`src/rtl/bandpower_pkg.sv`:
```
// Shared widths and helpers for the band-power scheduler.
// Holds the accumulator width rule and the saturating mean-power scaler.
package bandpower_pkg;

    localparam int SAMPLE_W = 16;
    localparam int POWER_W  = 16;
    localparam int SQ_W     = 2*SAMPLE_W - 1;
    localparam int WIDE_W   = 64;

    // 2^win_log2 squares of at most 2^30 each can never overflow this width.
    function automatic int acc_width(input int win_log2);
        return SQ_W + win_log2;
    endfunction

    function automatic logic [POWER_W-1:0] scale_power(input logic [WIDE_W-1:0] total,
                                                       input int shift);
        logic [WIDE_W-1:0] s;
        s = total >> shift;
        if (|s[WIDE_W-1:POWER_W]) begin
            return '1;
        end
        return s[POWER_W-1:0];
    endfunction

endpackage

```
`src/rtl/rr_arbiter.sv`:
```
// Round-robin one-hot arbiter; priority starts just after the last granted request.
// Combinational grant, no latency; en=0 forces no grant and freezes the pointer.
module rr_arbiter #(
    parameter int N = 4
) (
    input  logic         clk,
    input  logic         rst,
    input  logic         en,
    input  logic [N-1:0] req,
    output logic [N-1:0] gnt
);
    localparam int PTR_W = (N > 1) ? $clog2(N) : 1;

    logic [PTR_W-1:0] last_q, last_d;
    logic [PTR_W-1:0] idx;
    logic             found;

    always_comb begin
        gnt    = '0;
        last_d = last_q;
        found  = 1'b0;
        idx    = '0;
        if (en) begin
            for (int i = 1; i <= N; i++) begin
                idx = PTR_W'((int'(last_q) + i) % N);
                if (!found && req[idx]) begin
                    found    = 1'b1;
                    gnt[idx] = 1'b1;
                    last_d   = idx;
                end
            end
        end
    end

    always_ff @(posedge clk or posedge rst) begin
        if (rst) begin
            last_q <= PTR_W'(N - 1);
        end else begin
            last_q <= last_d;
        end
    end

endmodule

```
`src/rtl/bandpower_sched.sv`:
```
// Shares one square-and-accumulate path among N_CH streams, one mean-power word per window.
// Result 1 cycle after the window-final sample; a held output freezes grants and both stages.
module bandpower_sched
    import bandpower_pkg::*;
#(
    parameter int N_CH      = 4,
    parameter int WIN_LOG2  = 6,
    parameter int OUT_SHIFT = 8
) (
    input  logic                     clk,
    input  logic                     rst,
    input  logic                     clear,
    input  logic [N_CH-1:0]          in_valid,
    input  logic [SAMPLE_W*N_CH-1:0] in_data,
    output logic [N_CH-1:0]          in_ready,
    output logic                     out_valid,
    input  logic                     out_ready,
    output logic [$clog2(N_CH)-1:0]  out_ch,
    output logic [POWER_W-1:0]       out_power,
    output logic                     busy
);
    localparam int CH_W  = $clog2(N_CH);
    localparam int ACC_W = acc_width(WIN_LOG2);
    localparam logic [WIN_LOG2-1:0] CNT_MAX = '1;

    logic [ACC_W-1:0]    acc_q [N_CH];
    logic [ACC_W-1:0]    acc_d [N_CH];
    logic [WIN_LOG2-1:0] cnt_q [N_CH];
    logic [WIN_LOG2-1:0] cnt_d [N_CH];

    logic               s1_vld_q, s1_vld_d;
    logic [CH_W-1:0]    s1_ch_q, s1_ch_d;
    logic [SQ_W-1:0]    s1_sq_q, s1_sq_d;
    logic               out_valid_q, out_valid_d;
    logic [CH_W-1:0]    out_ch_q, out_ch_d;
    logic [POWER_W-1:0] out_power_q, out_power_d;

    logic                stall;
    logic                arb_en;
    logic [N_CH-1:0]     gnt;
    logic [SAMPLE_W-1:0] sel_smp;
    logic [SAMPLE_W-1:0] sel_mag;
    logic [CH_W-1:0]     sel_ch;
    logic [SQ_W-1:0]     sel_sq;
    logic [ACC_W-1:0]    total;

    assign stall  = out_valid_q & ~out_ready;
    assign arb_en = ~stall & ~clear & ~rst;

    rr_arbiter #(.N(N_CH)) u_arb (
        .clk (clk),
        .rst (rst),
        .en  (arb_en),
        .req (in_valid),
        .gnt (gnt)
    );

    // Squaring the magnitude keeps the product unsigned; 0x8000 maps to 32768 exactly.
    always_comb begin
        sel_smp = '0;
        sel_ch  = '0;
        for (int k = 0; k < N_CH; k++) begin
            if (gnt[k]) begin
                sel_smp = in_data[SAMPLE_W*k +: SAMPLE_W];
                sel_ch  = CH_W'(k);
            end
        end
        sel_mag = sel_smp[SAMPLE_W-1] ? (~sel_smp + 1'b1) : sel_smp;
        sel_sq  = SQ_W'(sel_mag) * SQ_W'(sel_mag);
    end

    always_comb begin
        acc_d       = acc_q;
        cnt_d       = cnt_q;
        s1_vld_d    = s1_vld_q;
        s1_ch_d     = s1_ch_q;
        s1_sq_d     = s1_sq_q;
        out_valid_d = out_valid_q;
        out_ch_d    = out_ch_q;
        out_power_d = out_power_q;
        total       = acc_q[s1_ch_q] + ACC_W'(s1_sq_q);
        if (clear) begin
            for (int k = 0; k < N_CH; k++) begin
                acc_d[k] = '0;
                cnt_d[k] = '0;
            end
            s1_vld_d    = 1'b0;
            out_valid_d = 1'b0;
        end else if (!stall) begin
            s1_vld_d = |gnt;
            s1_ch_d  = sel_ch;
            s1_sq_d  = sel_sq;
            if (out_valid_q && out_ready) begin
                out_valid_d = 1'b0;
            end
            if (s1_vld_q) begin
                if (cnt_q[s1_ch_q] == CNT_MAX) begin
                    acc_d[s1_ch_q] = '0;
                    cnt_d[s1_ch_q] = '0;
                    out_valid_d    = 1'b1;
                    out_ch_d       = s1_ch_q;
                    out_power_d    = scale_power(WIDE_W'(total), WIN_LOG2 + OUT_SHIFT);
                end else begin
                    acc_d[s1_ch_q] = total;
                    cnt_d[s1_ch_q] = cnt_q[s1_ch_q] + 1'b1;
                end
            end
        end
    end

    always_ff @(posedge clk or posedge rst) begin
        if (rst) begin
            for (int k = 0; k < N_CH; k++) begin
                acc_q[k] <= '0;
                cnt_q[k] <= '0;
            end
            s1_vld_q    <= 1'b0;
            s1_ch_q     <= '0;
            s1_sq_q     <= '0;
            out_valid_q <= 1'b0;
            out_ch_q    <= '0;
            out_power_q <= '0;
        end else begin
            acc_q       <= acc_d;
            cnt_q       <= cnt_d;
            s1_vld_q    <= s1_vld_d;
            s1_ch_q     <= s1_ch_d;
            s1_sq_q     <= s1_sq_d;
            out_valid_q <= out_valid_d;
            out_ch_q    <= out_ch_d;
            out_power_q <= out_power_d;
        end
    end

    always_comb begin
        busy = s1_vld_q | out_valid_q;
        for (int k = 0; k < N_CH; k++) begin
            if (cnt_q[k] != '0) begin
                busy = 1'b1;
            end
        end
    end

    assign in_ready  = gnt;
    assign out_valid = out_valid_q;
    assign out_ch    = out_ch_q;
    assign out_power = out_power_q;

endmodule

```
`config.mk`:
```
export PLATFORM = asap7
export DESIGN_NAME = bandpower_sched
export DESIGN_NICKNAME = d
export VERILOG_FILES = /design/src/rtl/bandpower_pkg.sv /design/src/rtl/rr_arbiter.sv /design/src/rtl/bandpower_sched.sv
export SDC_FILE = /design/constraint.sdc
export NUM_CORES = 1
export LEC_CHECK = 0
export BUFFER_PORTS_ARGS = -buffer_cell BUFx3_ASAP7_75t_R
export CAP_MARGIN = 25
export CORE_UTILIZATION = 50
export CORNER = BC
export CTS_CLUSTER_DIAMETER = 15
export CTS_CLUSTER_SIZE = 28
export DETAILED_ROUTE_END_ITERATION = 16
export HOLD_SLACK_MARGIN = 5.0
export PLACE_DENSITY = 0.69
export REMOVE_ABC_BUFFERS = 1
export SLEW_MARGIN = 20
export SYNTH_ARGS = -nofsm -noshare
export SYNTH_HDL_FRONTEND = slang
export SYNTH_SLANG_ARGS = --single-unit
export TNS_END_PERCENT = 10
```
`constraint.sdc`:
```
# times in ps, capacitances in fF
create_clock -name clk -period 2260 [get_ports clk]
set_clock_uncertainty 20 [all_clocks]
set_input_delay 565 -clock clk [delete_from_list [all_inputs] [get_ports clk]]
set_output_delay 565 -clock clk [all_outputs]
set_load 10 [all_outputs]
```
==> out/metrics.cfg, run 1 <==
[cells_and_area]
post_route_cells_drive_above_1_share_pct=33.3
fillCellCount=2969
nets=2607
fin_cells=2605
area_growth_pct=6.75
diodes=0
utilization_pct=54.1
regArea_um2=85.7
multiInputGateArea_um2=186

[sta]
slew_viol_final=0
finalSetupViolations=0
finalSetupTns_ps=0
period_minus_slack_ps=1507
hold_viol_final=0
hold_ws_ps=17.5
fmax_mhz=664
slew_headroom_pct=33.1
rsz0062_at_grt=no
finalCritPeriodShare_pct=66.7
worstMarginPinSlew_ps=214

[yosys]
async_flop_share_pct=100
seq_area_frac_synth_pct=28.9
synth_seq_cells=226
synth_warnings=1
yosysMostFrequentCell=INVx1
synth_common_cells=328 x INVx1, 226 x DFFASRHQNx1, 153 x XNOR2x2
synth_ff_type=DFFASRHQNx1
synthTopCellsByArea=DFFASRHQNx1 29%, XNOR2x2 8.3%, FAx1 7.4%
avgSynthCellArea_um2=0.134
netlist.area_leader.share_pct=28.9
netlist_area_um2=296
ys_types=47
synth_top_area_cell=DFFASRHQNx1
syn_inst=2205

[clock_tree]
cts_setup_buffers=0
path_clk_slew_ps=15
cts_tree=done
worstSkewPairLatency_ps=67
cts_inserted_buffers=12
cts.sinks=226
htreeDepth=1
clk_path_buf_depth=3
holdBufCountCts=0
root_buffer=BUFx8
ctsResizeCount=0

[placement]
hpwl_um=4720
place_congestion=0.575
port_buffers=95
dp_cells=2588

[die]
coreArea_um2=584
die_h_um=26.3
dieArea_um2=693
die_w_um=26.3
row_count=89
initial_core_util_pct=50.7
ios=96

[global_route]
first_global_vias=19100
grt_first_pass_wirelength_um=10100
grt_usage_pct=11.1
grt_max_degree=120
grt-ovfl-total=0

[drt]
ant_nets=0
drt_iter0_markers=490
first_pass_iters=5
num_vias=21000
detail_route.wl_per_cell_um=2.48
remaining_drc_errors=0
viasPerCell=8.08
routed_wl_um=6470

[critical_path]
arrival_ps=1535
crit_slowest_cell=FAx1
startpoint_type=primary input
critPathTopFamily=adder cells
worstSetupPathType=in2reg
path_buf_inv=5
cp-end-kind=register
critPathMaxStageDelay_ps=92
critical_path_required_ps=2288
worstPathMaxFanout=45

[job]
maxCapViolCount=0

[power_and_ir_drop]
power_w=0.000833
powerDensity_nw_per_um2=2640
power.leakage_nw=192
ir_drop_mv=1.06

[run_status]
outcome=finished, final reports clean

[worst_hold_path]
hp-class=reg2reg

-- layer usage --
metal  share of wire (%)  track usage [%]  wire, um  vias up
M1                     -                -         -     7444
M2                    36             26.4      2330    12200
M3                    52             24.1      3380     1346
M4                    10             2.03       679       82
M5                   1.2             1.11        80        2
M6                 0.015                0         1        0
M7                     0                0         0        -
-- power breakdown --
group	internal (W)	leakage (nW)	switching [W]
logic	0.000261	165	0.000334
registers	0.000119	23.0	0.0000195
clock network	0.0000448	3.93	0.0000539
-- registers in the layout, indices dropped and copies added (netlist names) --
signal / cells
out_power: 16
s1_vld_q: 1
out_ch: 2
cnt_q: 24
u_arb.last_q: 2
acc_q: 148
s1_ch_q: 2
s1_sq_q: 30
out_valid: 1
-- per-stage QoR --
| stage | instance area (um2) | worst slack, ps |
|---|---|---|
| finish | 316 | 753 |
| global route | 316 | 718 |
| CTS | 315 | 771 |
| detailed placement | 311 | 707 |
| global placement | 310 | 718 |
| floorplan | 296 | 278 |
-- worst register-to-register path: cells and delay by family, from the launching register on --
family | cells | stage delay [ps]
buffers and inverters | 4 | 73
xor gates and xnor gates | 5 | 152
adders and majority gates | 8 | 307
and+or+nand+nor | 4 | 154
DFF | 1 | 76
AOI/OAI and AO/OA | 9 | 237
-- area by class of cell --
type,count,area share [%]
multi-input combinational,1520,58.8
sequential,226,27.1
inverter,328,4.55
timing repair buffer,113,3.36
tie,226,3.13
tap,178,1.64
clock buffer,12,1.08
clock inverter,2,0.295
-- final timing paths --
check / startpoint / endpoint / slack [ps] / cells past startpoint
worst min register to register: acc_q[69] / acc_q[69] / 18 / 1
max in group asynchronous: rst / acc_q[124] / 1502 / 4
worst min-delay path: acc_q[69] / acc_q[69] / 18 / 1
worst max-delay path: rst / s1_sq_q[26] / 753 / 31
worst max register to register: u_arb.last_q[1] / s1_sq_q[26] / 1224 / 30
min in group asynchronous: rst / acc_q[147] / 494 / 2
-- cell families (layout without fill, tap and decap cells) --
family                     after synthesis  after routing  synth area share, %
AOI/OAI and AO/OA                      595            595                 24.0
buffers and inverters                  458            455                 8.24
and+or+nand+nor                        524            524                 16.1
adders and majority gates              174            174                 10.4
DFF                                    226            226                 28.9
other                                    1            226               0.0148
xor gates and xnor gates               227            227                 12.3
-- cell usage in the layout (no fill, tap or decap), types with 4 or more instances in the layout --
cell type	count
BUFx3	105
OR3x1	35
AOI211x1	10
OA21x2	88
NOR3x1	4
AND4x1	14
OR4x1	11
TIEHIx1	226
AO221x1	8
OAI21x1	28
XNOR2x2	153
OAI22x1	111
OA31x2	4
AND3x1	43
AO32x1	84
BUFx6f	6
OA211x2	67
MAJx2	66
AND5x1	6
BUFx16f	10
AO211x2	6
NAND3x1	9
XOR2x2	72
AO22x1	9
AO31x2	5
NOR2x1	62
AOI21x1	16
AO21x1	141
FAx1	108
INVx1	327
OR2x2	50
NAND2x1	127
AND2x2	149
OR5x1	8
DFFASRHQNx1	226
AO222x2	8
Note: power is estimated with default switching activity, not from simulation.
==> inputs of run 2 (changes only) <==
--- a/config.mk
+++ b/config.mk
@@ -5,6 +5,7 @@
 export SDC_FILE = /design/constraint.sdc
 export NUM_CORES = 1
 export LEC_CHECK = 0
+export ABC_AREA = 1
 export BUFFER_PORTS_ARGS = -buffer_cell BUFx3_ASAP7_75t_R
 export CAP_MARGIN = 25
 export CORE_UTILIZATION = 50
@@ -13,7 +14,7 @@
 export CTS_CLUSTER_SIZE = 28
 export DETAILED_ROUTE_END_ITERATION = 16
 export HOLD_SLACK_MARGIN = 5.0
-export PLACE_DENSITY = 0.69
+export PLACE_DENSITY = 0.71
 export REMOVE_ABC_BUFFERS = 1
 export SLEW_MARGIN = 20
 export SYNTH_ARGS = -nofsm -noshare
==> constraint.sdc (replaced) <==
# times in ps, capacitances in fF
create_clock -name clk -period 1240 [get_ports clk]
set_clock_uncertainty 20 [all_clocks]
set_input_delay 310 -clock clk [delete_from_list [all_inputs] [get_ports clk]]
set_output_delay 310 -clock clk [all_outputs]
set_load 10 [all_outputs]
==> run 2 against run 1 <==
  * Worst hold slack gained 1.1 ps
  * Sequential cell count is the same
  * Sequential share of layout area shrank 0.92 points
  * Routed wire length grew 2.7%
  * Core utilization shrank 0.054 points
  * Die area grew 2.8%
  * Cell area grew 3.5%
  * Clock-buffer cell count is the same
  * Critical path depth grew 6
  * Register-to-register slack lost 1000 ps
  * First-iteration DRC count grew 31%
  * Critical path type unchanged
  * Largest cell class unchanged
  * Highest routed layer is now M5
==> out/metrics.cfg, run 2 <==
[run_status]
outcome=finished, final reports clean

[critical_path]
worstPathMaxFanout=14  ; -69%
cp-end-kind=register
arrival_ps=1181  ; -353 ps
r2r_end=s1_sq_q[27]
startpoint_type=primary input
cpMostUsedCell=INVx1
r2r_slack_ps=224  ; -1000 ps
reg2reg_from=u_arb.last_q[0]
r2r_cells=35  ; +17%
critPathMaxStageDelay_ps=51  ; -42 ps
crit_slowest_cell=FAx1
worstSetupPathType=in2reg
critical_path_required_ps=1266  ; -1021 ps

[clock_tree]
path_clk_slew_ps=17  ; about the same
htreeDepth=1  ; unchanged
cts_tree=done
clk_path_buf_depth=3  ; unchanged
cts.sinks=226  ; unchanged
cts_setup_buffers=0  ; unchanged
ctsResizeCount=0  ; unchanged
cts_inserted_buffers=12  ; unchanged
root_buffer=BUFx8
holdBufCountCts=0  ; unchanged
worstSkewPairLatency_ps=65  ; -2 ps

[cells_and_area]
fillCellCount=3200  ; +7.8%
regArea_um2=85.7  ; unchanged
multiInputGateArea_um2=188  ; +1.1%
final_common_cell=INVx1
reg.largest.list=acc_q x148, s1_sq_q x30, cnt_q x24
diodes=0  ; unchanged
nets=2865  ; +9.9%
post_route_cells_drive_above_1_share_pct=20.0  ; -13 points
final_cell_mix=505 x INVx1, 226 x DFFASRHQNx1, 226 x TIEHIx1
largest_reg_flops=148  ; unchanged
largest_register=acc_q
area_growth_pct=7.23
utilization_pct=54.1  ; about the same

[global_route]
first_global_vias=20500  ; +7.6%
grt_first_pass_wirelength_um=10500  ; +3.7%
grt-ovfl-total=0  ; unchanged
grt_usage_pct=11.2  ; +0.14 points
grt_max_degree=109  ; -9.2%

[sta]
finalSetupTns_ps=0  ; unchanged
finalSetupViolations=0  ; unchanged
worstMarginPinSlew_ps=239  ; +24.7 ps
period_minus_slack_ps=1155
slew_headroom_pct=25.3  ; -7.7 points
fmax_mhz=866
hold_viol_final=0  ; unchanged
setup_ws_ps=85.1  ; -668 ps
finalCritPeriodShare_pct=93.1
slew_viol_final=0  ; unchanged
rsz0062_at_grt=no

[yosys]
seq_area_frac_synth_pct=28.1  ; -0.86 points
ys_types=44  ; -6.4%
yosysMostFrequentCell=INVx1
synth_compound_area_share_pct=24.1  ; +0.12 points
synthTopCellsByArea=DFFASRHQNx1 28%, XOR2x2 9.0%, INVx1 7.3%
syn_inst=2440  ; +11%
synth_ff_type=DFFASRHQNx1
netlist_area_um2=305  ; +3.0%
async_flop_share_pct=100  ; unchanged
synthAdderAreaFrac_pct=7.66  ; -2.7 points
synth_seq_cells=226  ; unchanged
synth_warnings=1  ; unchanged
synth_top_area_cell=DFFASRHQNx1
synth-xor-area-share_pct=10.5  ; -1.8 points
synthSimpleGateAreaFrac_pct=19.4  ; +3.2 points
netlist.area_leader.share_pct=28.1  ; -0.86 points
synth_common_cells=506 x INVx1, 226 x DFFASRHQNx1, 218 x NOR2x1
avgSynthCellArea_um2=0.125  ; -6.9%
synth_comb_area_leader=compound AO/OA/AOI/OAI gates

[die]
dieArea_um2=713  ; +2.8%
die_h_um=26.7  ; +1.4%
initial_core_util_pct=50.4  ; -0.28 points
row_count=91  ; +2.2%
coreArea_um2=605  ; +3.6%
die_w_um=26.7  ; +1.4%
ios=96  ; unchanged

[placement]
port_buffers=95  ; unchanged
hpwl_um=4850  ; +2.8%
place_congestion=0.601  ; +4.4%
place_ws_ps=24.8  ; -682 ps

[drt]
num_vias=22300  ; +6.2%
routed_wl_um=6640  ; +2.7%
detail_route.wl_per_cell_um=2.32  ; -6.8%
remaining_drc_errors=0  ; unchanged
viasPerCell=7.79  ; -3.6%
drt_iter0_markers=640  ; +31%
ant_nets=0  ; unchanged
first_pass_iters=4  ; -1

[worst_hold_path]
hold_depth=1  ; unchanged
hp-start=s1_sq_q[30]
min_to=s1_sq_q[30]
hp-class=reg2reg

[job]
maxCapViolCount=0  ; unchanged

[run 2: layout make-up]
type | instances | area share [%]
tie | 226 | 3.02
inverter | 512 | 6.89
sequential | 226 | 26.2
multi-input combinational | 1589 | 57.5
timing repair buffer | 118 | 3.43
tap | 182 | 1.62
clock inverter | 3 | 0.330
clock buffer | 12 | 1.04
[run 2: worst max path at each step]
stage                start          end  slack, ps  cells past startpoint
4_1_cts        in_valid[0]  s1_sq_q[27]         88                     37
3_3_place_gp   in_valid[0]  s1_sq_q[27]         40                     37
2_1_floorplan          rst  s1_sq_q[27]       -451                     35
6_report       in_valid[0]  s1_sq_q[27]         85                     37
3_5_place_dp   in_valid[0]  s1_sq_q[27]         25                     37
5_1_grt        in_valid[0]  s1_sq_q[27]         42                     37
[run 2: worst max-delay path: cells and delay by family]
kind	cells	cell delay [ps]
simple gates	12	208
xor+xnor	4	131
fa+ha+maj	5	198
compound gates	9	207
buf+inv	7	112
[run 2: cells by family after synthesis]
logic type      after synthesis
simple gates                644
xor+xnor                    199
flops                       226
compound gates              628
other cells                   1
fa+ha+maj                   118
buf+inv                     624
[run 2: per-stage QoR]
step	cell area [um2]	std cells	hold slack, ps
after floorplan	306	2553	16.9
after global placement	321	2846	19.1
after detailed placement	322	2850	19.2
after CTS	326	2865	19.3
after global routing	327	2868	20.2
final	327	2868	18.6
[run 2: routing by layer]
metal	track usage (%)	wire length, um
M7	0	0
M6	0	0
M5	1.25	101
M4	2.37	840
M3	24.2	3420
M2	26.6	2270
Power of run 2 is not shown: default switching activity piles up to over one toggle a cycle in this logic, so the estimate is an artifact.
==> inputs of run 3 (changes only) <==
--- a/config.mk
+++ b/config.mk
@@ -5,17 +5,18 @@
 export SDC_FILE = /design/constraint.sdc
 export NUM_CORES = 1
 export LEC_CHECK = 0
-export ABC_AREA = 1
 export BUFFER_PORTS_ARGS = -buffer_cell BUFx3_ASAP7_75t_R
 export CAP_MARGIN = 25
+export CORE_MARGIN = 2
 export CORE_UTILIZATION = 50
 export CORNER = BC
 export CTS_CLUSTER_DIAMETER = 15
 export CTS_CLUSTER_SIZE = 28
 export DETAILED_ROUTE_END_ITERATION = 16
 export HOLD_SLACK_MARGIN = 5.0
-export PLACE_DENSITY = 0.71
+export PLACE_DENSITY = 0.72
 export REMOVE_ABC_BUFFERS = 1
+export SKIP_CTS_REPAIR_TIMING = 1
 export SLEW_MARGIN = 20
 export SYNTH_ARGS = -nofsm -noshare
 export SYNTH_HDL_FRONTEND = slang
==> run 3 against run 2 <==
  * Sequential cell count unchanged
  * Clock-buffer cell count up 1
  * Core utilization up 0.25 points
  * Worst hold slack worse by 0.83 ps
  * Cell area down 3.3%
  * First-iteration DRC count up 13%
  * Critical path depth down 6
  * Worst setup slack worse by 39 ps
  * Largest cell class unchanged
==> out/metrics.cfg, run 3 (same netlist as run 1, synthesis figures left out) <==
[die]
die_w_um=28.3  ; +6.1%
ios=96  ; unchanged
row_count=89  ; -2.2%
die_h_um=28.3  ; +6.1%
dieArea_um2=803  ; +13%
coreArea_um2=583  ; -3.7%
initial_core_util_pct=50.8  ; +0.39 points

[drt]
drt_iter0_markers=720  ; +13%
viasPerCell=8.01  ; +2.8%
ant_nets=0  ; unchanged
detail_route.wl_per_cell_um=2.49  ; +7.3%
num_vias=20900  ; -6.3%
first_pass_iters=4  ; unchanged
routed_wl_um=6490  ; -2.2%
remaining_drc_errors=0  ; unchanged

[clock_tree]
cts_tree=done
root_buffer=BUFx8
htreeDepth=1  ; unchanged
clk_path_buf_depth=3  ; unchanged
cts.sinks=226  ; unchanged
worstSkewPairLatency_ps=67  ; about the same
cts_inserted_buffers=12  ; unchanged
path_clk_slew_ps=18  ; +2 ps

[job]
maxCapViolCount=0  ; unchanged

[cells_and_area]
final_cell_mix=327 x INVx1, 226 x DFFASRHQNx1, 226 x TIEHIx1
multiInputGateArea_um2=186  ; -1.1%
nets=2614  ; -8.8%
regArea_um2=85.7  ; unchanged
fillCellCount=2967  ; -7.3%
largest_reg_flops=148  ; unchanged
final_common_cell=INVx1
reg.largest.list=acc_q x148, s1_sq_q x30, cnt_q x24
post_route_cells_drive_above_1_share_pct=33.5  ; +13 points
diodes=0  ; unchanged
area_growth_pct=6.90
largest_register=acc_q
finalInstanceArea_um2=316  ; -3.3%

[global_route]
grt_first_pass_wirelength_um=10200  ; -2.6%
first_global_vias=19400  ; -5.5%
grt_max_degree=120  ; +10%
grt_usage_pct=9.59  ; -1.6 points
grt-ovfl-total=0  ; unchanged

[critical_path]
worstPathMaxFanout=29  ; +15
crit_start=out_ready
reg2reg_from=u_arb.last_q[1]
r2r_cells=30  ; -14%
cp-end-kind=register
arrival_ps=1220  ; +39 ps
critPathMaxStageDelay_ps=93  ; +43 ps
r2r_slack_ps=240  ; +16 ps
worstSetupPathType=in2reg
crit_slowest_cell=FAx1
critical_path_required_ps=1267  ; about the same
cp-endpoint=s1_sq_q[26]
r2r_end=s1_sq_q[26]
startpoint_type=primary input

[sta]
fmax_mhz=838  ; -3.2%
finalCritPeriodShare_pct=96.3  ; +3.1 points
rsz0062_at_grt=no
period_minus_slack_ps=1194  ; +38.8 ps
worstMarginPinSlew_ps=281  ; +41.7 ps
slew_headroom_pct=12.3  ; -13 points
hold_ws_ps=17.8  ; -0.827 ps
finalSetupViolations=0  ; unchanged
hold_viol_final=0  ; unchanged
finalSetupTns_ps=0  ; unchanged
slew_viol_final=0  ; unchanged

[power_and_ir_drop]
ir_drop_mv=1.78
powerDensity_nw_per_um2=4830
power_w=0.00153
power.leakage_nw=192

[placement]
place_congestion=0.582  ; -3.1%
place_area_um2=312  ; -3.0%
port_buffers=95  ; unchanged
hpwl_um=4830  ; -0.52%

[run_status]
outcome=finished, final reports clean

[worst_hold_path]
hp-class=reg2reg

-- run 3: changes by cell type in the layout (fill, tap and decap cells not counted), moves of 52 or more --
cell | previous run | this run
AO221x1 | 60 | 8
AO22x1 | 134 | 9
AO32x1 | 148 | 84
INVx1 | 505 | 327
MAJx2 | 10 | 66
NOR2x1 | 218 | 62
OA211x2 | 2 | 67
OA21x2 | 25 | 88
OAI22x1 | 9 | 111
XNOR2x2 | 26 | 153
XOR2x2 | 171 | 72
-- run 3: critical path, delay by kind of cell --
family,cells,cell delay [ps]
buf+inv,5,87
compound gates,7,154
xor+xnor,5,152
fa+ha+maj,8,306
simple gates,6,188
-- run 3: layer usage --
metal	global-route usage (%)	wire, um	up-vias
M7	0	0	-
M6	0	0	0
M5	1.06	99	0
M4	2.16	777	97
M3	20.7	3350	1500
M2	22.4	2260	11900
M1	-	-	7457
-- run 3: layout make-up --
cell class                      count  area share [%]
Clock inverter                      1           0.175
Tap cell                          178            1.64
Multi-Input combinational cell   1520            58.7
Clock buffer                       13            1.18
Inverter                          328            4.54
Sequential cell                   226            27.1
Timing Repair Buffer              120            3.51
Tie cell                          226            3.12
-- run 3: worst min path at each step --
stage | from | end | slack (ps) | cells after the start
final | acc_q[74] | acc_q[74] | 18 | 1
after global placement | acc_q[119] | acc_q[119] | 17 | 1
after CTS | acc_q[69] | acc_q[69] | 18 | 1
after detailed placement | acc_q[69] | acc_q[69] | 18 | 1
after global routing | acc_q[74] | acc_q[74] | 18 | 1
after floorplan | acc_q[71] | acc_q[71] | 16 | 1
-- run 3: per-stage QoR --
| stage | worst slack [ps] | instances | util, % |
|---|---|---|---|
| 3_3_place_gp | -2.60 | 2593 | 53.4 |
| 4_1_cts | 56.3 | 2612 | 54.3 |
| 2_1_floorplan | -487 | 2300 | - |
| 6_report | 46.4 | 2612 | 54.3 |
| 3_5_place_dp | -7.56 | 2598 | 53.6 |
| 5_1_grt | 24.6 | 2612 | 54.3 |
-- run 3: where the power goes --
group | total, W | internal (W) | switching (W) | leakage (nW)
registers | 0.000253 | 0.000217 | 0.0000359 | 23.0
logic | 0.00109 | 0.000481 | 0.000611 | 165
clock network | 0.000183 | 0.0000872 | 0.0000953 | 4.05
